Note: the PDK is modified. The flow below ran on ASAP7 with modified .lib files, in which the cells' delays, pin capacitances and power were randomly rescaled. The results are therefore not those of the original ASAP7. The other PDK files (.lef, .gds, wire RC) are unchanged.

File: config.mk
export PLATFORM = asap7
export DESIGN_NAME = util_spi_slave
export DESIGN_NICKNAME = d
export VERILOG_FILES = /design/src/rtl/util_spi_pkg.sv /design/src/rtl/util_sync_edge.sv /design/src/rtl/util_spi_slave.sv
export SDC_FILE = /design/constraint.sdc
export NUM_CORES = 1
export LEC_CHECK = 0
export ABC_AREA = 0
export BC_NLDM_LIB_FILES = /design/modified/asap7sc7p5t_AO_RVT_FF_nldm_211120.lib /design/modified/asap7sc7p5t_INVBUF_RVT_FF_nldm_220122.lib /design/modified/asap7sc7p5t_OA_RVT_FF_nldm_211120.lib /design/modified/asap7sc7p5t_SIMPLE_RVT_FF_nldm_211120.lib /design/modified/asap7sc7p5t_SEQ_RVT_FF_nldm_220123.lib
export BUFFER_PORTS_ARGS = -buffer_cell BUFx3_ASAP7_75t_R
export CAP_MARGIN = 20
export CORE_MARGIN = 1.5
export CORE_UTILIZATION = 43
export CORNER = BC
export DETAILED_ROUTE_END_ITERATION = 8
export PLACE_DENSITY = 0.7
export SLEW_MARGIN = 0
export SYNTH_ARGS = -nofsm -noshare
export SYNTH_HDL_FRONTEND = slang
export SYNTH_SLANG_ARGS = --single-unit
File: constraint.sdc
# times in ps, capacitances in fF
create_clock -name clk -period 170 [get_ports clk]
set_input_delay 34 -clock clk [delete_from_list [all_inputs] [get_ports clk]]
set_output_delay 34 -clock clk [all_outputs]
set_load 2 [all_outputs]
File: src/rtl/util_spi_pkg.sv
// Shared constants for the SPI responder: FSM encoding and clock-edge selection.
package util_spi_pkg;

    localparam logic [1:0] ST_IDLE   = 2'd0;
    localparam logic [1:0] ST_LOAD   = 2'd1;
    localparam logic [1:0] ST_ACTIVE = 2'd2;

    // The leading edge leaves CPOL. It is a rising edge when CPOL=0.
    // Sampling uses the leading edge when CPHA=0, so sampling happens on
    // a rising edge exactly when CPOL and CPHA are equal.
    function automatic bit sample_on_rise(input bit cpol, input bit cpha);
        return cpol == cpha;
    endfunction

endpackage

File: src/rtl/util_sync_edge.sv
// Multi-flop synchronizer with one history flop. Produces the synchronized
// level plus single-cycle rise and fall pulses in the clk domain.
module util_sync_edge #(
    parameter int SYNC_STAGES = 2,
    parameter bit RESET_VAL   = 1'b0
) (
    input  logic clk,
    input  logic rst,
    input  logic din,
    output logic level,
    output logic rise,
    output logic fall
);

    logic [SYNC_STAGES-1:0] sync_q;
    logic                   hist_q;

    // Synchronizer chain and edge-history flop. Resetting both to the same
    // value means reset release can never produce an edge.
    always_ff @(posedge clk) begin
        if (rst) begin
            sync_q <= {SYNC_STAGES{RESET_VAL}};
            hist_q <= RESET_VAL;
        end else begin
            sync_q <= {sync_q[SYNC_STAGES-2:0], din};
            hist_q <= sync_q[SYNC_STAGES-1];
        end
    end

    assign level = sync_q[SYNC_STAGES-1];
    assign rise  = level & ~hist_q;
    assign fall  = ~level & hist_q;

endmodule

File: src/rtl/util_spi_slave.sv
// SPI responder endpoint. It oversamples scsn, sclk and mosi in the clk
// domain. Received words leave as a valid pulse stream. Transmit words are
// taken through a valid/ready handshake at the start of each word.
import util_spi_pkg::*;

module util_spi_slave #(
    parameter int DATA_WIDTH  = 8,
    parameter bit CPOL        = 1'b0,
    parameter bit CPHA        = 1'b0,
    parameter bit MSB_FIRST   = 1'b1,
    parameter int SYNC_STAGES = 2
) (
    input  logic                  clk,
    input  logic                  rst,
    input  logic                  scsn,
    input  logic                  sclk,
    input  logic                  mosi,
    output logic                  miso,
    output logic                  miso_t,
    input  logic [DATA_WIDTH-1:0] s_tx_data,
    input  logic                  s_tx_valid,
    output logic                  s_tx_ready,
    output logic [DATA_WIDTH-1:0] m_rx_data,
    output logic                  m_rx_valid,
    output logic                  tx_underrun,
    output logic                  busy
);

    localparam bit SAMPLE_RISE = sample_on_rise(CPOL, CPHA);
    localparam int CNT_W       = $clog2(DATA_WIDTH + 1);
    localparam logic [CNT_W-1:0] LAST_BIT = CNT_W'(DATA_WIDTH - 1);
    localparam logic [CNT_W-1:0] FULL_CNT = CNT_W'(DATA_WIDTH);

    logic scsn_level, scsn_rise, scsn_fall;
    logic sclk_level, sclk_rise, sclk_fall;
    logic mosi_level, mosi_rise, mosi_fall;
    logic unused_sync;

    logic [1:0]            state;
    logic [CNT_W-1:0]      bit_cnt;
    logic [DATA_WIDTH-1:0] tx_sr, rx_sr, rx_next, tx_adv;
    logic                  armed;
    logic                  sample_edge, shift_edge;

    // scsn resets to asserted, so a master already holding it low at reset
    // release is not treated as a new transaction.
    util_sync_edge #(.SYNC_STAGES(SYNC_STAGES), .RESET_VAL(1'b0)) u_sync_scsn (
        .clk(clk), .rst(rst), .din(scsn),
        .level(scsn_level), .rise(scsn_rise), .fall(scsn_fall)
    );

    util_sync_edge #(.SYNC_STAGES(SYNC_STAGES), .RESET_VAL(CPOL)) u_sync_sclk (
        .clk(clk), .rst(rst), .din(sclk),
        .level(sclk_level), .rise(sclk_rise), .fall(sclk_fall)
    );

    util_sync_edge #(.SYNC_STAGES(SYNC_STAGES), .RESET_VAL(1'b0)) u_sync_mosi (
        .clk(clk), .rst(rst), .din(mosi),
        .level(mosi_level), .rise(mosi_rise), .fall(mosi_fall)
    );

    assign unused_sync = sclk_level ^ mosi_rise ^ mosi_fall;

    assign sample_edge = SAMPLE_RISE ? sclk_rise : sclk_fall;
    assign shift_edge  = SAMPLE_RISE ? sclk_fall : sclk_rise;

    // Next rx word and advanced tx word for the configured bit order.
    always_comb begin
        rx_next = MSB_FIRST ? {rx_sr[DATA_WIDTH-2:0], mosi_level}
                            : {mosi_level, rx_sr[DATA_WIDTH-1:1]};
        tx_adv  = MSB_FIRST ? {tx_sr[DATA_WIDTH-2:0], 1'b0}
                            : {1'b0, tx_sr[DATA_WIDTH-1:1]};
    end

    assign miso   = busy ? (MSB_FIRST ? tx_sr[DATA_WIDTH-1] : tx_sr[0]) : 1'b0;
    assign miso_t = ~busy;

    // Transaction FSM together with the rx and tx shift paths.
    always_ff @(posedge clk) begin
        if (rst) begin
            state       <= ST_IDLE;
            bit_cnt     <= '0;
            tx_sr       <= '0;
            rx_sr       <= '0;
            armed       <= 1'b0;
            busy        <= 1'b0;
            s_tx_ready  <= 1'b0;
            tx_underrun <= 1'b0;
            m_rx_data   <= '0;
            m_rx_valid  <= 1'b0;
        end else begin
            s_tx_ready  <= 1'b0;
            tx_underrun <= 1'b0;
            m_rx_valid  <= 1'b0;
            if (scsn_level)
                armed <= 1'b1;

            // A sample edge completes its word even when scsn rises in the
            // same cycle.
            if (state == ST_ACTIVE && sample_edge && bit_cnt < FULL_CNT) begin
                rx_sr   <= rx_next;
                bit_cnt <= bit_cnt + CNT_W'(1);
                if (bit_cnt == LAST_BIT) begin
                    m_rx_data  <= rx_next;
                    m_rx_valid <= 1'b1;
                end
            end

            // A shift edge that arrives before the first sample of a word
            // does not advance the tx register. Under CPHA=0 this edge is the
            // trailing edge of the previous word. Under CPHA=1 it is the
            // first leading edge. In both cases the bit loaded by LOAD must
            // stay on miso.
            if (state == ST_ACTIVE && shift_edge && bit_cnt != '0)
                tx_sr <= tx_adv;

            if (scsn_rise) begin
                state   <= ST_IDLE;
                busy    <= 1'b0;
                bit_cnt <= '0;
            end else begin
                case (state)
                    ST_IDLE: begin
                        if (scsn_fall && armed)
                            state <= ST_LOAD;
                    end
                    ST_LOAD: begin
                        if (s_tx_valid) begin
                            tx_sr      <= s_tx_data;
                            s_tx_ready <= 1'b1;
                        end else begin
                            tx_sr       <= '0;
                            tx_underrun <= 1'b1;
                        end
                        bit_cnt <= '0;
                        busy    <= 1'b1;
                        state   <= ST_ACTIVE;
                    end
                    ST_ACTIVE: begin
                        if (bit_cnt == FULL_CNT)
                            state <= ST_LOAD;
                    end
                    default: state <= ST_IDLE;
                endcase
            end
        end
    end

endmodule

File: asap7_excerpts/config.mk
# From asap7/config.mk (excerpt)
# The design's config.mk overrides what is set with ?=.
export DONT_USE_CELLS          = *x1p*_ASAP7* *xp*_ASAP7*
export DONT_USE_CELLS          += SDF* ICG*
export IO_PLACER_H             ?= M4
export IO_PLACER_V             ?= M5
export PLACE_DENSITY ?= 0.60
export MIN_ROUTING_LAYER       ?= M2
export MIN_CLK_ROUTING_LAYER   ?= M4
export MAX_ROUTING_LAYER       ?= M7
File: asap7_excerpts/tech.lef
# From asap7/lef/asap7_tech_1x_201209.lef (excerpt)
LAYER M2
  TYPE ROUTING ;
  DIRECTION HORIZONTAL ;
  WIDTH 0.018 ;
  PITCH 0.045 0.036 ;
END M2
LAYER M3
  TYPE ROUTING ;
  DIRECTION VERTICAL ;
  PITCH 0.036 ;
  WIDTH 0.018 ;
END M3
LAYER M4
  TYPE ROUTING ;
  DIRECTION HORIZONTAL ;
  PITCH 0.048 ;
  WIDTH 0.024 ;
END M4
LAYER M5
  TYPE ROUTING ;
  DIRECTION VERTICAL ;
  PITCH 0.048 ;
  WIDTH 0.024 ;
END M5
LAYER M6
  TYPE ROUTING ;
  DIRECTION HORIZONTAL ;
  PITCH 0.064 ;
  WIDTH 0.032 ;
END M6
LAYER M7
  TYPE ROUTING ;
  DIRECTION VERTICAL ;
  PITCH 0.064 ;
  WIDTH 0.032 ;
  TYPE ROUTING ;
  DIRECTION VERTICAL ;
END M7
# From asap7/lef/asap7sc7p5t_28_R_1x_220121a.lef (excerpt)
SITE asap7sc7p5t
  CLASS CORE ;
  SIZE 0.054 BY 0.270 ;
END asap7sc7p5t
File: asap7_excerpts/setRC.tcl
# From asap7/setRC.tcl (excerpt)
# kohm/um and fF/um, for estimates until the routed wires are extracted.
set_layer_rc -layer M2 -resistance 4.62311E-02 -capacitance 1.84542E-01
set_layer_rc -layer M3 -resistance 3.63251E-02 -capacitance 1.53955E-01
set_layer_rc -layer M4 -resistance 2.03083E-02 -capacitance 1.89434E-01
set_layer_rc -layer M5 -resistance 1.93005E-02 -capacitance 1.71593E-01
set_layer_rc -layer M6 -resistance 1.18619E-02 -capacitance 1.76146E-01
set_layer_rc -layer M7 -resistance 1.25311E-02 -capacitance 1.47030E-01
set_wire_rc -signal -resistance 3.23151E-02 -capacitance 1.73323E-01
set_wire_rc -clock -resistance 5.13971E-02 -capacitance 1.44549E-01
File: asap7_excerpts/modified/cells.lib
/* modified .lib: these are not the original PDK's values */
/* An excerpt, not the whole library; the values are the modified ones that the flow read. It holds,
   for a selection of cell families, the type with the most instances after synthesis (run 1). It
   also covers part of the worst setup path after layout (run 1). Delay tables are given for some
   arcs of that path, cut to the rows and columns near its slews and loads. Of an arc's conditions,
   only those that set its delay on the path are kept. Further tables are examples, with their first
   few index points only. Units and nominal conditions, the same in each file, are given once.
   Everything else is left out. */
/* /design/modified/asap7sc7p5t_AO_RVT_FF_nldm_211120.lib (modified) */
library (asap7sc7p5t_AO_RVT_FF_nldm_211120) {
  delay_model : table_lookup;
  capacitive_load_unit (1,ff);
  leakage_power_unit : "1pW";
  time_unit : "1ps";
  voltage_unit : "1V";
  nom_voltage : 0.77;
  lu_table_template (delay_template_7x7_x1) {
    variable_1 : input_net_transition;
    variable_2 : total_output_net_capacitance;
  }
  cell (AOI211x1_ASAP7_75t_R) {
    area : 0.17496;
    leakage_power () {
      value : 25.1978;
    }
    pin (Y) {
      direction : output;
      function : "(!A1 * !B * !C) + (!A2 * !B * !C)";
      max_capacitance : 46.08;
      timing () {
        related_pin : "C";
        timing_sense : negative_unate;
        timing_type : combinational;
        when : "(!A1 * A2 * !B)";
        cell_rise (delay_template_7x7_x1) {
          index_1 ("10, 20");
          index_2 ("0.72, 1.44, 2.88");
          values ( \
            "11.825, 15.2251, 21.8482", \
            "14.7484, 18.6619, 25.2755" \
          );
        }
      }
    }
    pin (A1) {
      direction : input;
      capacitance : 0.732616;
      rise_capacitance : 0.72568;
      fall_capacitance : 0.732616;
    }
    pin (A2) {
      direction : input;
      capacitance : 0.7976;
      rise_capacitance : 0.78495;
      fall_capacitance : 0.7976;
    }
    pin (B) {
      direction : input;
      capacitance : 0.780058;
      rise_capacitance : 0.76701;
      fall_capacitance : 0.780058;
    }
    pin (C) {
      direction : input;
      capacitance : 0.847744;
      rise_capacitance : 0.847744;
      fall_capacitance : 0.846424;
    }
  }
}
/* /design/modified/asap7sc7p5t_INVBUF_RVT_FF_nldm_220122.lib (modified) */
library (asap7sc7p5t_INVBUF_RVT_FF_nldm_211120) {
  lu_table_template (delay_template_7x7_x1) {
    variable_1 : input_net_transition;
    variable_2 : total_output_net_capacitance;
  }
  cell (BUFx2_ASAP7_75t_R) {
    area : 0.0729;
    leakage_power () {
      value : 48.708;
    }
    pin (Y) {
      direction : output;
      function : "A";
      max_capacitance : 92.16;
    }
    pin (A) {
      direction : input;
      capacitance : 0.438552;
      rise_capacitance : 0.438552;
      fall_capacitance : 0.438297;
    }
  }
  cell (BUFx6f_ASAP7_75t_R) {
    area : 0.1458;
    pin (Y) {
      direction : output;
      function : "A";
      max_capacitance : 184.32;
      timing () {
        related_pin : "A";
        timing_sense : positive_unate;
        timing_type : combinational;
        cell_rise (delay_template_7x7_x1) {
          index_1 ("10, 20");
          index_2 ("5.76, 11.52");
          values ( \
            "10.6895, 12.8444", \
            "12.5801, 14.7443" \
          );
        }
      }
    }
    pin (A) {
      direction : input;
      capacitance : 1.0132;
      rise_capacitance : 1.0132;
      fall_capacitance : 1.01051;
    }
  }
  cell (INVx1_ASAP7_75t_R) {
    area : 0.04374;
    leakage_power () {
      value : 14.3511;
    }
    pin (Y) {
      direction : output;
      function : "!A";
      max_capacitance : 46.08;
    }
    pin (A) {
      direction : input;
      capacitance : 0.512787;
      rise_capacitance : 0.512759;
      fall_capacitance : 0.512787;
    }
  }
  cell (INVx6_ASAP7_75t_R) {
    area : 0.11664;
    pin (Y) {
      direction : output;
      function : "!A";
      max_capacitance : 368.64;
      timing () {
        related_pin : "A";
        timing_sense : negative_unate;
        timing_type : combinational;
        cell_fall (delay_template_7x7_x1) {
          index_1 ("5, 10");
          index_2 ("5.76, 11.52");
          values ( \
            "6.78441, 9.7338", \
            "8.46761, 11.759" \
          );
        }
      }
    }
    pin (A) {
      direction : input;
      capacitance : 2.8999;
      rise_capacitance : 2.8999;
      fall_capacitance : 2.89819;
    }
  }
}
/* /design/modified/asap7sc7p5t_OA_RVT_FF_nldm_211120.lib (modified) */
library (asap7sc7p5t_OA_RVT_FF_nldm_211120) {
  lu_table_template (delay_template_7x7_x1) {
    variable_1 : input_net_transition;
    variable_2 : total_output_net_capacitance;
  }
  power_lut_template (power_template_7x7_x1) {
    variable_1 : input_transition_time;
    variable_2 : total_output_net_capacitance;
  }
  cell (OA211x2_ASAP7_75t_R) {
    area : 0.11664;
    leakage_power () {
      value : 68.1194;
    }
    pin (Y) {
      direction : output;
      function : "(A1 * B * C) + (A2 * B * C)";
      max_capacitance : 92.16;
      timing () {
        related_pin : "B";
        timing_sense : positive_unate;
        timing_type : combinational;
        when : "(A1 * A2 * C)";
        cell_fall (delay_template_7x7_x1) {
          index_1 ("5, 10");
          index_2 ("1.44, 2.88, 5.76");
          values ( \
            "29.6622, 33.0018, 38.3066", \
            "31.4992, 34.8349, 40.1519" \
          );
        }
      }
      internal_power () {
        related_pin : "C";
        when : "(!A1 * A2 * B)";
        rise_power (power_template_7x7_x1) {
          index_1 ("5, 10");
          index_2 ("1.44, 2.88");
          values ( \
            "0.321688, 0.330098", \
            "0.318705, 0.32683" \
          );
        }
      }
    }
    pin (A1) {
      direction : input;
      capacitance : 0.579048;
      rise_capacitance : 0.574204;
      fall_capacitance : 0.579048;
    }
    pin (A2) {
      direction : input;
      capacitance : 0.610348;
      rise_capacitance : 0.609972;
      fall_capacitance : 0.610348;
    }
    pin (B) {
      direction : input;
      capacitance : 0.467608;
      rise_capacitance : 0.467608;
      fall_capacitance : 0.460411;
    }
    pin (C) {
      direction : input;
      capacitance : 0.478569;
      rise_capacitance : 0.478569;
      fall_capacitance : 0.469882;
    }
  }
}
/* /design/modified/asap7sc7p5t_SIMPLE_RVT_FF_nldm_211120.lib (modified) */
library (asap7sc7p5t_SIMPLE_RVT_FF_nldm_250407) {
  lu_table_template (delay_template_7x7) {
    variable_1 : input_net_transition;
    variable_2 : total_output_net_capacitance;
  }
  power_lut_template (power_template_7x7) {
    variable_1 : input_transition_time;
    variable_2 : total_output_net_capacitance;
  }
  cell (AND2x2_ASAP7_75t_R) {
    area : 0.08748;
    cell_leakage_power : 46.6086;
    leakage_power () {
      value : 46.6086;
    }
    pin (Y) {
      direction : output;
      function : "(A * B)";
      max_capacitance : 92.16;
      timing () {
        related_pin : "A";
        timing_sense : positive_unate;
        timing_type : combinational;
        cell_rise (delay_template_7x7) {
          index_1 ("5, 10");
          index_2 ("1.44, 2.88, 5.76");
          values ( \
            "13.1938, 15.453, 19.3501", \
            "14.0745, 16.3315, 20.2235" \
          );
        }
      }
    }
    pin (A) {
      direction : input;
      capacitance : 0.52594;
      rise_capacitance : 0.52594;
      fall_capacitance : 0.515439;
    }
    pin (B) {
      direction : input;
      capacitance : 0.53662;
      rise_capacitance : 0.535809;
      fall_capacitance : 0.53662;
    }
  }
  cell (NAND2x1_ASAP7_75t_R) {
    area : 0.08748;
    cell_leakage_power : 47.4648;
    leakage_power () {
      value : 47.4648;
    }
    pin (Y) {
      direction : output;
      function : "(!A) + (!B)";
      max_capacitance : 46.08;
      timing () {
        related_pin : "A";
        timing_sense : negative_unate;
        timing_type : combinational;
        cell_rise (delay_template_7x7) {
          index_1 ("5, 10, 20");
          index_2 ("0.72, 1.44, 2.88");
          values ( \
            "5.66111, 7.12276, 9.96399", \
            "6.85761, 8.32799, 11.1886", \
            "8.97484, 10.7244, 13.6977" \
          );
        }
      }
      internal_power () {
        related_pin : "B";
        rise_power (power_template_7x7) {
          index_1 ("5, 10");
          index_2 ("0.72, 1.44, 2.88");
          values ( \
            "0.269352, 0.294488, 0.317488", \
            "0.245665, 0.267473, 0.29284" \
          );
        }
      }
    }
    pin (A) {
      direction : input;
      capacitance : 0.981872;
      rise_capacitance : 0.981872;
      fall_capacitance : 0.951232;
    }
    pin (B) {
      direction : input;
      capacitance : 0.9833;
      rise_capacitance : 0.981835;
      fall_capacitance : 0.9833;
    }
  }
  cell (NOR2x1_ASAP7_75t_R) {
    area : 0.08748;
    cell_leakage_power : 26.6063;
    leakage_power () {
      value : 26.6063;
    }
    pin (Y) {
      direction : output;
      function : "(!A * !B)";
      max_capacitance : 46.08;
      timing () {
        related_pin : "A";
        timing_sense : negative_unate;
        timing_type : combinational;
        cell_rise (delay_template_7x7) {
          index_1 ("5, 10, 20");
          index_2 ("0.72, 1.44");
          values ( \
            "5.14832, 6.5817", \
            "6.07307, 7.5522", \
            "7.26445, 9.02797" \
          );
        }
      }
    }
    pin (A) {
      direction : input;
      capacitance : 0.91513;
      rise_capacitance : 0.88431;
      fall_capacitance : 0.91513;
    }
    pin (B) {
      direction : input;
      capacitance : 0.92752;
      rise_capacitance : 0.92752;
      fall_capacitance : 0.925873;
    }
  }
  cell (OR3x1_ASAP7_75t_R) {
    area : 0.08748;
    cell_leakage_power : 48.7805;
    leakage_power () {
      value : 48.7805;
    }
    pin (Y) {
      direction : output;
      function : "(A) + (B) + (C)";
      max_capacitance : 46.08;
      timing () {
        related_pin : "B";
        timing_sense : positive_unate;
        timing_type : combinational;
        cell_fall (delay_template_7x7) {
          index_1 ("10, 20, 40, 80");
          index_2 ("0.72, 1.44");
          values ( \
            "17.8418, 20.0927", \
            "19.7778, 22.0268", \
            "22.869, 25.192", \
            "27.6734, 30.1101" \
          );
        }
      }
    }
    pin (A) {
      direction : input;
      capacitance : 0.712528;
      rise_capacitance : 0.712528;
      fall_capacitance : 0.711189;
    }
    pin (B) {
      direction : input;
      capacitance : 0.668374;
      rise_capacitance : 0.655591;
      fall_capacitance : 0.668374;
    }
    pin (C) {
      direction : input;
      capacitance : 0.704432;
      rise_capacitance : 0.690148;
      fall_capacitance : 0.704432;
    }
  }
  cell (XOR2x2_ASAP7_75t_R) {
    area : 0.16038;
    cell_leakage_power : 94.632;
    leakage_power () {
      value : 94.632;
    }
    pin (Y) {
      direction : output;
      function : "(A * !B) + (!A * B)";
      max_capacitance : 92.16;
      timing () {
        related_pin : "A";
        timing_sense : non_unate;
        timing_type : combinational;
        cell_rise (delay_template_7x7) {
          index_1 ("5, 10");
          index_2 ("1.44, 2.88");
          values ( \
            "26.9915, 30.0124", \
            "28.7061, 31.7317" \
          );
        }
      }
    }
    pin (A) {
      direction : input;
      capacitance : 1.04562;
      rise_capacitance : 0.964655;
      fall_capacitance : 1.04562;
    }
    pin (B) {
      direction : input;
      capacitance : 1.13583;
      rise_capacitance : 1.13583;
      fall_capacitance : 1.12896;
    }
  }
}
/* /design/modified/asap7sc7p5t_SEQ_RVT_FF_nldm_220123.lib (modified) */
library (asap7sc7p5t_SEQ_RVT_FF_nldm_220123) {
  lu_table_template (delay_template_7x7) {
    variable_1 : input_net_transition;
    variable_2 : total_output_net_capacitance;
  }
  power_lut_template (passive_power_template_7x1) {
    variable_1 : input_transition_time;
  }
  cell (DFFHQNx1_ASAP7_75t_R) {
    area : 0.2916;
    leakage_power () {
      value : 102.475;
    }
    pin (QN) {
      direction : output;
      function : "IQN";
      max_capacitance : 46.08;
      timing () {
        related_pin : "CLK";
        timing_sense : non_unate;
        timing_type : rising_edge;
        cell_rise (delay_template_7x7) {
          index_1 ("10, 20, 40, 80");
          index_2 ("0.72, 1.44");
          values ( \
            "37.0942, 40.5503", \
            "39.7863, 43.2863", \
            "43.6774, 47.1837", \
            "48.7425, 52.2486" \
          );
        }
      }
    }
    pin (CLK) {
      direction : input;
      capacitance : 0.51157;
      rise_capacitance : 0.5071;
      fall_capacitance : 0.51157;
      internal_power () {
        when : "(!D * !QN)";
        fall_power (passive_power_template_7x1) {
          index_1 ("5, 10, 20");
          values ( \
            "1.04381, 1.03539, 1.02789" \
          );
        }
      }
    }
    pin (D) {
      direction : input;
      capacitance : 0.608923;
      rise_capacitance : 0.608923;
      fall_capacitance : 0.606871;
    }
    ff (IQN,IQNN) {
      clocked_on : "CLK";
      next_state : "!D";
    }
  }
}
# results with the modified .lib
=== Cells and area after synthesis (run 1), for the excerpt's cell types ===
{| class="wikitable"
|+ Instances and area
! cell !! number !! total area (um^2)
|-
| DFFHQNx1 || 42 || 12.247
|-
| INVx1 || 31 || 1.356
|-
| OA211x2 || 23 || 2.683
|-
| NAND2x1 || 18 || 1.575
|-
| AND2x2 || 10 || 0.875
|-
| OR3x1 || 9 || 0.787
|-
| NOR2x1 || 7 || 0.612
|-
| AOI211x1 || 6 || 1.050
|-
| BUFx2 || 6 || 0.437
|-
| XOR2x2 || 2 || 0.321
|-
| BUFx6f || 2 || 0.292
|-
| INVx6 || 1 || 0.117
|-
| types not in the excerpt (16) || 28 || 3.106
|-
| all cells || 185 || 25.457
|}

=== Slew, load and delay along the final worst setup path (run 1) ===
With extracted wires. A load is pins plus wire; the timer also models wire resistance, so a delay can differ from the table's value at that load.

* Kind: reg2reg
* Clock arrival at the launching flip-flop: 27.2 ps

{| class="wikitable"
|+ Arc by arc
! cell !! timing arc !! transitions !! wire delay to the input (ps) !! input transition (ps) !! output load (fF) !! arc delay (ps)
|-
| DFFHQNx1 || CLK to QN || rise to rise || 0.0 || 20.0 || 1.18 || 42.0
|-
| BUFx6f || A to Y || rise to rise || 0.1 || 16.3 || 6.52 || 11.8
|-
| INVx6 || A to Y || rise to fall || 0.7 || 8.2 || 2.34 || 5.9
|-
| AO211x2 || C to Y || fall to fall || 0.2 || 5.7 || 7.66 || 29.6
|-
| OR3x1 || B to Y || fall to fall || 1.0 || 28.9 || 0.53 || 20.5
|-
| OA211x2 || B to Y || fall to fall || 0.0 || 7.2 || 0.94 || 29.3
|-
| AOI211x1 || C to Y || fall to rise || 0.1 || 11.4 || 0.88 || 13.0
|}

* Arrival time: 181.6 ps
* Data required time: 184.6 ps
* Slack: 3.0 ps

# results with the modified .lib
==> report_table.html, run 1 <==
<table>
<tr><th>Metric</th><th>Value</th></tr>
<tr><th colspan="2">Run</th></tr>
<tr><td>Count of max-cap constraint violations</td><td>0</td></tr>
<tr><th colspan="2">Setup path</th></tr>
<tr><td>Worst-path cell with the longest stage delay</td><td>DFFHQNx1</td></tr>
<tr><td>Critical Path Sink Type</td><td>flip-flop</td></tr>
<tr><td>Cell family with the largest share of critical-path delay</td><td>compound AO/OA/AOI/OAI gates</td></tr>
<tr><td>Required time at the worst-slack endpoint</td><td>185 ps</td></tr>
<tr><td>Critical path start-end classification</td><td>flip-flop to flip-flop</td></tr>
<tr><td>Cell-by-cell trace of the critical path</td><td>BUFx6f, INVx6, AO211x2, OR3x1, OA211x2, AOI211x1</td></tr>
<tr><td>Crit-path max cell delay</td><td>42 ps</td></tr>
<tr><td>Crit-path max FO</td><td>8</td></tr>
<tr><td>Worst path arrival time</td><td>182 ps</td></tr>
<tr><td>Startpoint Class</td><td>flip-flop</td></tr>
<tr><td>Register-to-register setup slack</td><td>3 ps</td></tr>
<tr><td>Buffers and inverters on the worst path</td><td>2</td></tr>
<tr><th colspan="2">Floorplanning</th></tr>
<tr><td>Starting Density</td><td>0.439</td></tr>
<tr><td>Core area</td><td>58.0 µm²</td></tr>
<tr><td>Die Ht</td><td>10.7 µm</td></tr>
<tr><td>Overall die width</td><td>10.7 µm</td></tr>
<tr><td>Std cell rows</td><td>28</td></tr>
<tr><td>Total I/O pin count</td><td>28</td></tr>
<tr><td>Die area</td><td>114 µm²</td></tr>
<tr><th colspan="2">CTS</th></tr>
<tr><td>Number of buffers added by the clock tree synthesis step</td><td>5</td></tr>
<tr><td>Num Clock Sinks</td><td>42</td></tr>
<tr><td>Clock insertion delay at the later pin of the skew report</td><td>27 ps</td></tr>
<tr><td>Number of buffers on the longest clock path</td><td>2</td></tr>
<tr><td>Total setup buffers inserted after CTS</td><td>0</td></tr>
<tr><td>CTS H-Tree Depth</td><td>2</td></tr>
<tr><td>Hold buffer count at cts</td><td>0</td></tr>
<tr><td>Number of gates given a new drive strength after cts</td><td>0</td></tr>
<tr><td>CTS tree</td><td>done</td></tr>
<tr><td>Reg clk slew, reported paths</td><td>20 ps</td></tr>
<tr><td>Clock root buffer master</td><td>BUFx2</td></tr>
<tr><th colspan="2">Synth</th></tr>
<tr><td>Largest cells by area after synthesis</td><td>DFFHQNx1 (48%), OA211x2 (11%), NAND2x1 (6.2%), INVx1 (5.3%), AOI211x1 (4.1%)</td></tr>
<tr><td>Dominant cell by count in the synthesized netlist</td><td>DFFHQNx1</td></tr>
<tr><td>Top FF cell, synth</td><td>DFFHQNx1</td></tr>
<tr><td>Mapped Area</td><td>25.5 µm²</td></tr>
<tr><td>Share of async-settable or async-resettable flops after synthesis</td><td>0</td></tr>
<tr><td>Synthesized flop and latch total</td><td>42</td></tr>
<tr><td>Post-synthesis sequential area ratio</td><td>0.481</td></tr>
<tr><td>Unique masters post-synth</td><td>28</td></tr>
<tr><td>List of most frequent post-synthesis cells</td><td>DFFHQNx1 (42), INVx1 (31), OA211x2 (23), NAND2x1 (18), AND2x2 (10)</td></tr>
<tr><td>Nets in the synthesized netlist</td><td>199</td></tr>
<tr><td>Warnings from Yosys</td><td>1</td></tr>
<tr><td>Top cell type's share of synthesized area</td><td>0.481</td></tr>
<tr><td>Syn_area_per_cell</td><td>0.138 µm²</td></tr>
<tr><td>Post-Syn Instances</td><td>185</td></tr>
<tr><td>Library cell with the largest summed area after synthesis</td><td>DFFHQNx1</td></tr>
<tr><th colspan="2">Power</th></tr>
<tr><td>Static leakage</td><td>12.9 nW</td></tr>
<tr><td>Internal power</td><td>0.705 mW</td></tr>
<tr><td>Portion of total power attributed to the clock network</td><td>0.326</td></tr>
<tr><td>Power share of the combinational group</td><td>0.034</td></tr>
<tr><td>Net load switching power</td><td>0.131 mW</td></tr>
<tr><td>Sequential Power Share</td><td>0.640</td></tr>
<tr><td>Power density over the cells</td><td>27000 nW/µm²</td></tr>
<tr><td>Net switching share of the total power</td><td>0.157</td></tr>
<tr><td>Maximum ir drop on the vdd rail</td><td>6120 µV</td></tr>
<tr><td>Overall power</td><td>0.837 mW</td></tr>
<tr><th colspan="2">STA</th></tr>
<tr><td>Final critical path time including I/O delays and setup</td><td>167 ps</td></tr>
<tr><td>Final hold violation count</td><td>0</td></tr>
<tr><td>Worst slew margin relative to its limit</td><td>0.846</td></tr>
<tr><td>Clock skew</td><td>2.18 ps</td></tr>
<tr><td>Final setup violating endpoints</td><td>0</td></tr>
<tr><td>Actual transition at the worst max-transition pin</td><td>49.3 ps</td></tr>
<tr><td>Share of the clock period used by the worst path after layout</td><td>0.982</td></tr>
<tr><td>Post-Route Hold Slack</td><td>10.4 ps</td></tr>
<tr><td>Unrepaired setup endpoints after global routing</td><td>true</td></tr>
<tr><td>Max-slew violation total from the final report</td><td>0</td></tr>
<tr><td>Total negative slack for setup checks</td><td>0 ps</td></tr>
<tr><td>Top achievable clock speed</td><td>5.99 GHz</td></tr>
<tr><td>Setup ws final</td><td>3.00 ps</td></tr>
<tr><th colspan="2">Route</th></tr>
<tr><td>Remaining DRCs</td><td>0</td></tr>
<tr><td>Initial DRC Count</td><td>43</td></tr>
<tr><td>First-pass detailed-route iteration total</td><td>3</td></tr>
<tr><td>Wirelength per Cell</td><td>1.38 µm</td></tr>
<tr><td>Total wire length after detailed routing</td><td>390 µm</td></tr>
<tr><td>Remaining antenna violation count after routing</td><td>0</td></tr>
<tr><td>Via count of the routed design</td><td>1584</td></tr>
<tr><td>Average via count per standard cell</td><td>5.62</td></tr>
<tr><th colspan="2">Global route</th></tr>
<tr><td>Total track usage</td><td>0.0451</td></tr>
<tr><td>Pin count of the biggest net entering global routing</td><td>24</td></tr>
<tr><td>Global-route wire length before repair</td><td>654 µm</td></tr>
<tr><td>Total global routing overflow</td><td>0</td></tr>
<tr><td>Vias in the first global route</td><td>1541</td></tr>
<tr><th colspan="2">Final layout</th></tr>
<tr><td>Layout cell share with drive strength beyond 1</td><td>0.429</td></tr>
<tr><td>Area overhead of the layout relative to synthesis</td><td>21.6%</td></tr>
<tr><td>Number of inserted diodes</td><td>0</td></tr>
<tr><td>Number of non-filler instances in the completed layout</td><td>282</td></tr>
<tr><td>Layout net count</td><td>240</td></tr>
<tr><td>Layout fillers</td><td>312</td></tr>
<tr><th colspan="2">Status</th></tr>
<tr><td>Outcome</td><td>completed</td></tr>
<tr><th colspan="2">Hold path</th></tr>
<tr><td>Class of the tightest hold or removal check</td><td>input pin to flip-flop</td></tr>
<tr><th colspan="2">Place</th></tr>
<tr><td>Number of buffers inserted by port buffering</td><td>27</td></tr>
<tr><td>Setup slack at placement</td><td>4.78 ps</td></tr>
<tr><td>Placed instance count</td><td>269</td></tr>
<tr><td>Total half-perimeter wirelength after legalization and detailed placement</td><td>285 µm</td></tr>
<tr><td>Routability Congestion</td><td>0.504</td></tr>
</table>
power groups by stage:
stage / Sequential, mW / Combinational [mW] / Clock (mW)
after floorplan: 0.557 / 0.0160 / 0
after global placement: 0.557 / 0.0283 / 0
after detailed placement: 0.557 / 0.0284 / 0
after CTS: 0.536 / 0.0284 / 0.275
after global routing: 0.536 / 0.0297 / 0.285
final: 0.536 / 0.0283 / 0.273
layout make-up:
| class | count | area [µm²] | share of cell area |
|---|---|---|---|
| flip-flops and latches | 42 | 12.2 | 0.395 |
| multi-input cells | 99 | 10.6 | 0.341 |
| well taps | 56 | 1.63 | 0.0527 |
| clock buffers | 7 | 1.04 | 0.0334 |
| repair buffers | 44 | 3.91 | 0.126 |
| inverters | 34 | 1.59 | 0.0513 |
state kept, by name, summed over array words and instances, names as in the netlist:
register            flops
armed                   1
bit_cnt                 4
busy                    1
m_rx_data               8
m_rx_valid              1
rx_sr                   7
s_tx_ready              1
state                   2
tx_sr                   8
tx_underrun             1
u_sync_mosi.sync_q      2
u_sync_sclk.hist_q      1
u_sync_sclk.sync_q      2
u_sync_scsn.hist_q      1
u_sync_scsn.sync_q      2
through the flow:
step | utilization | instance area [µm²]
detailed placement | 0.507 | 29.4
floorplan | - | 25.6
finish | 0.534 | 31.0
global route | 0.534 | 31.0
global placement | 0.507 | 29.4
CTS | 0.525 | 30.4
layout by cell type (no fill, tap or decap), types with 2 or more instances in the layout:
cell and n:
OR3x1 8, NAND2x1 18, OA211x2 23, INVx2 2, BUFx2 5, NOR2x1 7, XOR2x2 2, BUFx3 43
OA21x2 4, INVx1 31, OR4x1 3, OAI21x1 2, AND2x2 10, DFFHQNx1 42, AOI211x1 6, AND3x1 6
metal layers:
layer / global-route usage / wire [µm]
M2: 0.0969 / 162
M3: 0.0815 / 178
M4: 0.0212 / 24
M5: 0.0223 / 24
M6: 0 / 0
M7: 0 / 0
final timing paths:
path                                          from                          endpoint  cells past startpoint
setup / recovery             state[1]$_SDFFE_PP0P_               tx_sr[3]$_SDFF_PP0_                      6
setup reg to reg             state[1]$_SDFFE_PP0P_               tx_sr[3]$_SDFF_PP0_                      6
hold / removal                                mosi  u_sync_mosi.sync_q[0]$_SDFF_PP0_                      2
hold reg to reg   u_sync_mosi.sync_q[0]$_SDFF_PP0_  u_sync_mosi.sync_q[1]$_SDFF_PP0_                      1
cell families (layout without fill, tap and decap cells):
family          Yosys count  in the layout  synth area share
xor+xnor                  2              2            0.0126
simple gates             58             58             0.208
flops                    42             42             0.481
compound gates           39             39             0.194
buf+inv                  44             85             0.105
Note: power is estimated with default switching activity, not from simulation.
==> inputs of run 2 (changes only) <==
- ABC_AREA: 0 -> 1
- PLACE_DENSITY: 0.7 -> not set
- PLACE_DENSITY_LB_ADDON: not set -> 0.08
# results with the modified .lib
==> run 2 against run 1 <==
Against the previous run: first-iteration DRC count shrank 26%; area after synthesis grew 30%; critical path type unchanged; worst hold slack lost 1.3 ps; power shrank 1.5%; largest power group unchanged; sequential share of layout area shrank 7.1 points; final area grew 22%; sequential cell count is the same.
==> report_table.html, run 2 <==
<table>
<tr><th>Metric</th><th>Value</th></tr>
<tr><th colspan="2">Setup path</th></tr>
<tr><td>Start point of the critical path</td><td>u_sync_sclk.sync_q[1]$_SDFF_PP0_</td></tr>
<tr><td>Worst setup endpoint</td><td>m_rx_data[6]$_SDFFE_PP0P_</td></tr>
<tr><td>Critical register-to-register path startpoint</td><td>u_sync_sclk.sync_q[1]$_SDFF_PP0_</td></tr>
<tr><td>Critical Path Sink Type</td><td>flip-flop</td></tr>
<tr><td>Register-to-register setup slack</td><td>28 ps</td></tr>
<tr><td>Crit-path max FO</td><td>12</td></tr>
<tr><td>Required time at the worst-slack endpoint</td><td>192 ps</td></tr>
<tr><td>Cell depth of the worst flop-to-flop path</td><td>7</td></tr>
<tr><td>Endpoint of the worst register-to-register path</td><td>m_rx_data[6]$_SDFFE_PP0P_</td></tr>
<tr><td>Startpoint Class</td><td>flip-flop</td></tr>
<tr><td>Worst path arrival time</td><td>164 ps</td></tr>
<tr><td>Critical path start-end classification</td><td>flip-flop to flip-flop</td></tr>
<tr><th colspan="2">Floorplanning</th></tr>
<tr><td>Starting Density</td><td>0.437</td></tr>
<tr><td>Die Ht</td><td>11.8 µm</td></tr>
<tr><td>Total I/O pin count</td><td>28</td></tr>
<tr><td>Std cell rows</td><td>32</td></tr>
<tr><td>Core area</td><td>75.6 µm²</td></tr>
<tr><td>Die area</td><td>138 µm²</td></tr>
<tr><td>Overall die width</td><td>11.8 µm</td></tr>
<tr><th colspan="2">Global route</th></tr>
<tr><td>Pin count of the biggest net entering global routing</td><td>22</td></tr>
<tr><td>Total global routing overflow</td><td>0</td></tr>
<tr><td>Vias in the first global route</td><td>1849</td></tr>
<tr><td>Global-route wire length before repair</td><td>818 µm</td></tr>
<tr><td>M4 Usage GRT</td><td>0.0183</td></tr>
<tr><td>Total track usage</td><td>0.0458</td></tr>
<tr><td>Global routing M2 resource utilization</td><td>0.114</td></tr>
<tr><td>M3 Usage GRT</td><td>0.0768</td></tr>
<tr><td>GRT Max-Usage Layer</td><td>M2</td></tr>
<tr><th colspan="2">Synth</th></tr>
<tr><td>Library cell with the largest summed area after synthesis</td><td>DFFHQNx1</td></tr>
<tr><td>Largest cells by area after synthesis</td><td>DFFHQNx1 (37%), NOR2x1 (16%), NAND2x1 (14%), NAND3x1 (7.8%), INVx1 (4.9%)</td></tr>
<tr><td>Top FF cell, synth</td><td>DFFHQNx1</td></tr>
<tr><td>List of most frequent post-synthesis cells</td><td>NOR2x1 (62), NAND2x1 (53), DFFHQNx1 (42), INVx1 (37), NAND3x1 (16)</td></tr>
<tr><td>Mapped Area</td><td>33.0 µm²</td></tr>
<tr><td>Dominant cell by count in the synthesized netlist</td><td>NOR2x1</td></tr>
<tr><td>Post-Syn Instances</td><td>269</td></tr>
<tr><td>Share of async-settable or async-resettable flops after synthesis</td><td>0</td></tr>
<tr><td>Synthesized flop and latch total</td><td>42</td></tr>
<tr><td>Top cell type's share of synthesized area</td><td>0.371</td></tr>
<tr><td>Unique masters post-synth</td><td>26</td></tr>
<tr><td>Syn_area_per_cell</td><td>0.123 µm²</td></tr>
<tr><td>Warnings from Yosys</td><td>1</td></tr>
<tr><td>Post-synthesis sequential area ratio</td><td>0.371</td></tr>
<tr><td>Nets in the synthesized netlist</td><td>283</td></tr>
<tr><th colspan="2">Final layout</th></tr>
<tr><td>Number of inserted diodes</td><td>0</td></tr>
<tr><td>Layout net count</td><td>313</td></tr>
<tr><td>Layout cell share with drive strength beyond 1</td><td>0.233</td></tr>
<tr><td>Area overhead of the layout relative to synthesis</td><td>14.2%</td></tr>
<tr><td>Leading cell type in the layout, fill and taps excluded</td><td>NOR2x1</td></tr>
<tr><td>Number of non-filler instances in the completed layout</td><td>364</td></tr>
<tr><td>Commonest cells after routing, fill and taps aside</td><td>NOR2x1 (62), NAND2x1 (53), DFFHQNx1 (42), INVx1 (38), BUFx3 (32)</td></tr>
<tr><td>Registers with the highest flip-flop counts</td><td>m_rx_data (8), tx_sr (8), rx_sr (7)</td></tr>
<tr><td>Final core area utilization</td><td>0.499</td></tr>
<tr><th colspan="2">Route</th></tr>
<tr><td>Remaining antenna violation count after routing</td><td>0</td></tr>
<tr><td>Wirelength per Cell</td><td>1.27 µm</td></tr>
<tr><td>Total wire length after detailed routing</td><td>462 µm</td></tr>
<tr><td>Average via count per standard cell</td><td>5.24</td></tr>
<tr><td>Initial DRC Count</td><td>32</td></tr>
<tr><td>Via count of the routed design</td><td>1907</td></tr>
<tr><td>Remaining DRCs</td><td>0</td></tr>
<tr><td>First-pass detailed-route iteration total</td><td>2</td></tr>
<tr><th colspan="2">STA</th></tr>
<tr><td>Final critical path time including I/O delays and setup</td><td>142 ps</td></tr>
<tr><td>Actual transition at the worst max-transition pin</td><td>60.8 ps</td></tr>
<tr><td>Max-slew violation total from the final report</td><td>0</td></tr>
<tr><td>Post-Route Hold Slack</td><td>9.13 ps</td></tr>
<tr><td>Top achievable clock speed</td><td>7.04 GHz</td></tr>
<tr><td>Total negative slack for setup checks</td><td>0 ps</td></tr>
<tr><td>Share of the clock period used by the worst path after layout</td><td>0.836</td></tr>
<tr><td>Clock skew</td><td>2.35 ps</td></tr>
<tr><td>Worst slew margin relative to its limit</td><td>0.810</td></tr>
<tr><td>Unrepaired setup endpoints after global routing</td><td>false</td></tr>
<tr><td>Final setup violating endpoints</td><td>0</td></tr>
<tr><td>Final hold violation count</td><td>0</td></tr>
<tr><th colspan="2">Place</th></tr>
<tr><td>Number of buffers inserted by port buffering</td><td>27</td></tr>
<tr><td>Routability Congestion</td><td>0.513</td></tr>
<tr><td>Total half-perimeter wirelength after legalization and detailed placement</td><td>352 µm</td></tr>
<tr><td>Placed instance count</td><td>356</td></tr>
<tr><th colspan="2">CTS</th></tr>
<tr><td>Clock insertion delay at the later pin of the skew report</td><td>29 ps</td></tr>
<tr><td>Number of gates given a new drive strength after cts</td><td>0</td></tr>
<tr><td>Reg clk slew, reported paths</td><td>21 ps</td></tr>
<tr><td>Hold buffer count at cts</td><td>0</td></tr>
<tr><td>Num Clock Sinks</td><td>42</td></tr>
<tr><td>Clock root buffer master</td><td>BUFx2</td></tr>
<tr><td>CTS tree</td><td>done</td></tr>
<tr><td>Number of buffers added by the clock tree synthesis step</td><td>5</td></tr>
<tr><td>Number of buffers on the longest clock path</td><td>2</td></tr>
<tr><td>CTS H-Tree Depth</td><td>2</td></tr>
<tr><td>Total setup buffers inserted after CTS</td><td>0</td></tr>
<tr><th colspan="2">Power</th></tr>
<tr><td>Static leakage</td><td>14.4 nW</td></tr>
<tr><td>Maximum ir drop on the vdd rail</td><td>5960 µV</td></tr>
<tr><td>Overall power</td><td>0.824 mW</td></tr>
<tr><td>Power density over the cells</td><td>21800 nW/µm²</td></tr>
<tr><th colspan="2">Status</th></tr>
<tr><td>Outcome</td><td>completed</td></tr>
<tr><th colspan="2">Hold path</th></tr>
<tr><td>Class of the tightest hold or removal check</td><td>input pin to flip-flop</td></tr>
<tr><th colspan="2">Run</th></tr>
<tr><td>Count of max-cap constraint violations</td><td>0</td></tr>
</table>
==> run 2: cell count changes after synthesis, sizes merged, moves of 2 or more <==
cell    before  now
AND2        11    5
AND3         6    9
AOI21        1    3
AOI211       6    0
INV         34   44
NAND2       18   60
NAND3        0   16
NOR2         7   70
OA21         4    2
OA211       23    0
OR3          9    0
==> run 2: final cells by class <==
type	instances	area (µm²)
well taps	64	1.87
repair buffers	33	2.95
flip-flops and latches	42	12.2
fillers	421	37.8
inverters	44	2.08
clock buffers	6	0.802
multi-input cells	173	17.6
clock inverters	2	0.146
==> run 2: where the power goes <==
group          internal (mW)  switching, mW  leakage [nW]  total, mW
Combinational         0.0171         0.0214          9.32     0.0385
Sequential             0.534        0.00263          4.69      0.536
Clock                  0.125          0.124         0.421      0.249
==> run 2: cell families (layout without fill, tap and decap cells) <==
logic type / count (synthesis) / after routing / synth area share
compound gates: 7 / 7 / 0.0229
xor+xnor: 1 / 1 / 0.00485
simple gates: 165 / 165 / 0.506
flops: 42 / 42 / 0.371
buf+inv: 54 / 85 / 0.0953
==> run 2: how the worst min path moves through the flow <==
stage	to	start	slack, ps	depth (start not counted)
after floorplan	u_sync_mosi.sync_q[1]$_SDFF_PP0_	u_sync_mosi.sync_q[0]$_SDFF_PP0_	31	1
after global placement	u_sync_mosi.sync_q[1]$_SDFF_PP0_	u_sync_mosi.sync_q[0]$_SDFF_PP0_	31	1
after detailed placement	u_sync_sclk.sync_q[1]$_SDFF_PP0_	u_sync_sclk.sync_q[0]$_SDFF_PP0_	31	1
after CTS	u_sync_sclk.sync_q[0]$_SDFF_PP0_	sclk	8	2
after global routing	u_sync_mosi.sync_q[0]$_SDFF_PP0_	mosi	7	2
final	u_sync_mosi.sync_q[0]$_SDFF_PP0_	mosi	9	2
==> run 2: stage by stage <==
stage                     instance area, µm²  worst slack (ps)
after floorplan                         33.0              34.0
after global placement                  36.8              25.7
after detailed placement                36.8              24.2
after CTS                               37.7              27.2
after global routing                    37.7              18.2
final                                   37.7              27.9
==> run 2: critical path, stage by stage, from the launching register on <==
cell and delay, ps:
DFFHQNx1 51, INVx1 18, NAND3x1 11, NOR2x2 19, NAND2x2 14, NOR2x1 8
NOR2x1 6, NOR2x1 5
==> run 2: metal layers <==
layer	up-vias	wire length, µm	part of all wire
M7	-	0	0
M4	22	23	0.050
M5	0	19	0.041
M1	852	-	-
M6	0	0	0
M3	48	200	0.43
M2	985	218	0.47
==> inputs of run 3 (changes only) <==
- clock period: 170 -> 110 ps (I/O delays scaled with it)
# results with the modified .lib
==> run 3 against run 2 <==
Against the previous run: the flow now finishes with violations (negative setup slack); die area unchanged; routed wire length up 11%; maximum frequency up 13%; first-iteration DRC count up 16%; power up 77%; worst setup slack worse by 44 ps; final area up 17%; critical path depth down 1; sequential cell count unchanged; sequential power up 54%; critical path type unchanged.
==> report_table.html, run 3 (synthesis gave the netlist of run 2 again) <==
<table>
<tr><th>Metric</th><th>Value</th></tr>
<tr><th colspan="2">Global route</th></tr>
<tr><td>Vias in the first global route</td><td>2041</td></tr>
<tr><td>Total global routing overflow</td><td>0</td></tr>
<tr><td>Pin count of the biggest net entering global routing</td><td>22</td></tr>
<tr><td>Global-route wire length before repair</td><td>884 µm</td></tr>
<tr><td>Total track usage</td><td>0.0487</td></tr>
<tr><th colspan="2">Power</th></tr>
<tr><td>Power share of the combinational group</td><td>0.052</td></tr>
<tr><td>Static leakage</td><td>19.6 nW</td></tr>
<tr><td>Overall power</td><td>1.46 mW</td></tr>
<tr><td>Power density over the cells</td><td>33100 nW/µm²</td></tr>
<tr><td>Internal power</td><td>1.22 mW</td></tr>
<tr><td>Sequential Power Share</td><td>0.567</td></tr>
<tr><td>Net switching share of the total power</td><td>0.163</td></tr>
<tr><td>Portion of total power attributed to the clock network</td><td>0.381</td></tr>
<tr><td>Net load switching power</td><td>0.237 mW</td></tr>
<tr><td>Maximum ir drop on the vdd rail</td><td>12600 µV</td></tr>
<tr><th colspan="2">Place</th></tr>
<tr><td>Routability Congestion</td><td>0.496</td></tr>
<tr><td>Number of buffers inserted by port buffering</td><td>27</td></tr>
<tr><td>Total half-perimeter wirelength after legalization and detailed placement</td><td>375 µm</td></tr>
<tr><th colspan="2">Hold path</th></tr>
<tr><td>Class of the tightest hold or removal check</td><td>input pin to flip-flop</td></tr>
<tr><td>Start point of the worst hold path</td><td>mosi</td></tr>
<tr><th colspan="2">CTS</th></tr>
<tr><td>CTS H-Tree Depth</td><td>2</td></tr>
<tr><td>CTS tree</td><td>done</td></tr>
<tr><td>Reg clk slew, reported paths</td><td>22 ps</td></tr>
<tr><td>Number of buffers on the longest clock path</td><td>2</td></tr>
<tr><td>Clock insertion delay at the later pin of the skew report</td><td>29 ps</td></tr>
<tr><td>Number of buffers added by the clock tree synthesis step</td><td>5</td></tr>
<tr><td>Clock root buffer master</td><td>BUFx2</td></tr>
<tr><td>Num Clock Sinks</td><td>42</td></tr>
<tr><th colspan="2">Floorplanning</th></tr>
<tr><td>Overall die width</td><td>11.8 µm</td></tr>
<tr><td>Total I/O pin count</td><td>28</td></tr>
<tr><td>Starting Density</td><td>0.437</td></tr>
<tr><td>Die area</td><td>138 µm²</td></tr>
<tr><td>Die Ht</td><td>11.8 µm</td></tr>
<tr><td>Core area</td><td>75.6 µm²</td></tr>
<tr><td>Std cell rows</td><td>32</td></tr>
<tr><th colspan="2">STA</th></tr>
<tr><td>Worst slew margin relative to its limit</td><td>0.901</td></tr>
<tr><td>Final setup violating endpoints</td><td>43</td></tr>
<tr><td>Unrepaired setup endpoints after global routing</td><td>true</td></tr>
<tr><td>Top achievable clock speed</td><td>7.96 GHz</td></tr>
<tr><td>Actual transition at the worst max-transition pin</td><td>31.8 ps</td></tr>
<tr><td>Final hold violation count</td><td>0</td></tr>
<tr><td>Share of the clock period used by the worst path after layout</td><td>1.14</td></tr>
<tr><td>Final critical path time including I/O delays and setup</td><td>126 ps</td></tr>
<tr><td>Max-slew violation total from the final report</td><td>0</td></tr>
<tr><td>Setup ws final</td><td>-15.6 ps</td></tr>
<tr><td>Clock skew</td><td>3.10 ps</td></tr>
<tr><td>Post-Route Hold Slack</td><td>5.50 ps</td></tr>
<tr><th colspan="2">Status</th></tr>
<tr><td>Violated checks</td><td>negative setup slack</td></tr>
<tr><td>Outcome</td><td>finished, violations left</td></tr>
<tr><th colspan="2">Route</th></tr>
<tr><td>Remaining DRCs</td><td>0</td></tr>
<tr><td>Average via count per standard cell</td><td>5.09</td></tr>
<tr><td>Initial DRC Count</td><td>37</td></tr>
<tr><td>Amount of wire on M3 after detailed routing</td><td>223 µm</td></tr>
<tr><td>First-pass detailed-route iteration total</td><td>2</td></tr>
<tr><td>Wirelength per Cell</td><td>1.23 µm</td></tr>
<tr><td>Total wire length after detailed routing</td><td>511 µm</td></tr>
<tr><td>Remaining antenna violation count after routing</td><td>0</td></tr>
<tr><td>Wire length the detailed router placed on M2</td><td>241 µm</td></tr>
<tr><td>Via count of the routed design</td><td>2108</td></tr>
<tr><td>Amount of wire on M4 after detailed routing</td><td>25 µm</td></tr>
<tr><th colspan="2">Setup path</th></tr>
<tr><td>Crit-path max FO</td><td>7</td></tr>
<tr><td>Critical path start-end classification</td><td>flip-flop to flip-flop</td></tr>
<tr><td>Critical register-to-register path startpoint</td><td>state[1]$_SDFFE_PP0P_</td></tr>
<tr><td>Worst path arrival time</td><td>146 ps</td></tr>
<tr><td>Critical Path Sink Type</td><td>flip-flop</td></tr>
<tr><td>Start point of the critical path</td><td>state[1]$_SDFFE_PP0P_</td></tr>
<tr><td>Startpoint Class</td><td>flip-flop</td></tr>
<tr><td>Required time at the worst-slack endpoint</td><td>131 ps</td></tr>
<tr><th colspan="2">Final layout</th></tr>
<tr><td>Layout cell share with drive strength beyond 1</td><td>0.383</td></tr>
<tr><td>Commonest cells after routing, fill and taps aside</td><td>BUFx3 (65), NOR2x1 (59), NAND2x1 (49), DFFHQNx1 (41), INVx1 (33)</td></tr>
<tr><td>Number of inserted diodes</td><td>0</td></tr>
<tr><td>Leading cell type in the layout, fill and taps excluded</td><td>BUFx3</td></tr>
<tr><td>Area overhead of the layout relative to synthesis</td><td>33.3%</td></tr>
<tr><td>Layout net count</td><td>363</td></tr>
<tr><td>Registers with the highest flip-flop counts</td><td>m_rx_data (8), tx_sr (8), rx_sr (7)</td></tr>
<tr><th colspan="2">Run</th></tr>
<tr><td>Count of max-cap constraint violations</td><td>0</td></tr>
</table>
==> run 3: changes by cell type in the layout (fill, tap and decap cells not counted), moves of 3 or more <==
cell	delta
BUFx2	+4
INVx1	-5
NAND2x1	-4
BUFx6f	+13
NOR2x2	+3
NOR2x1	-3
INVx3	+3
NAND2x2	+4
BUFx3	+33
==> run 3: final timing paths <==
check | slack [ps] | to | cells past startpoint
min | 5 | u_sync_mosi.sync_q[0]$_SDFF_PP0_ | 3
max | -16 | rx_sr[2]$_SDFFE_PP0P_ | 6
min reg2reg | 29 | u_sync_mosi.sync_q[1]$_SDFF_PP0_ | 1
max reg2reg | -16 | rx_sr[2]$_SDFFE_PP0P_ | 6
==> run 3: metal layers <==
metal,part of all wire,GRT usage
M5,0.039,0.0168
M6,0,0
M7,0,0
M4,0.049,0.0183
M2,0.47,0.113
M3,0.44,0.0901
==> run 3: worst max-delay path, stage by stage (launching register included) <==
cell and delay [ps]:
DFFHQNx1 46, INVx3 13, NAND2x2 14, NOR2x2 11, BUFx6f 12, NAND2x1 5
AND3x1 15
==> run 3: stage by stage <==
step | instances | area (µm²) | worst slack [ps] | util | TNS (ps)
after global routing | 414 | 44.0 | -19.1 | 0.583 | -605
after global placement | 381 | 39.6 | -18.8 | 0.524 | -479
final | 414 | 44.0 | -15.6 | 0.583 | -418
after floorplan | 269 | 33.4 | -24.8 | - | -674
after CTS | 407 | 43.1 | -14.5 | 0.570 | -416
after detailed placement | 381 | 39.6 | -20.8 | 0.524 | -508
==> run 3: layout make-up <==
type / instances / area, µm²
inverters: 44 / 2.23
repair buffers: 83 / 8.02
fillers: 415 / 31.6
clock buffers: 8 / 1.47
flip-flops and latches: 42 / 12.3
multi-input cells: 173 / 18.2
well taps: 64 / 1.87
==> run 3: what timing repair did <==
item                                   CTS  global route
hold buffers                             4             0
endpoints found under the hold margin    4             0
setup endpoints to repair               44            47
cloned                                   0             1
resized for setup                       15             9
setup buffers                           15             7
pin swaps                               24            33
==> run 3: power groups by stage <==
stage | clock, mW | combinational [mW] | sequential [mW]
finish | 0.556 | 0.0757 | 0.828
global route | 0.577 | 0.0794 | 0.828
CTS | 0.565 | 0.0766 | 0.828
detailed placement | 0 | 0.0699 | 0.861
global placement | 0 | 0.0697 | 0.861
floorplan | 0 | 0.0438 | 0.862
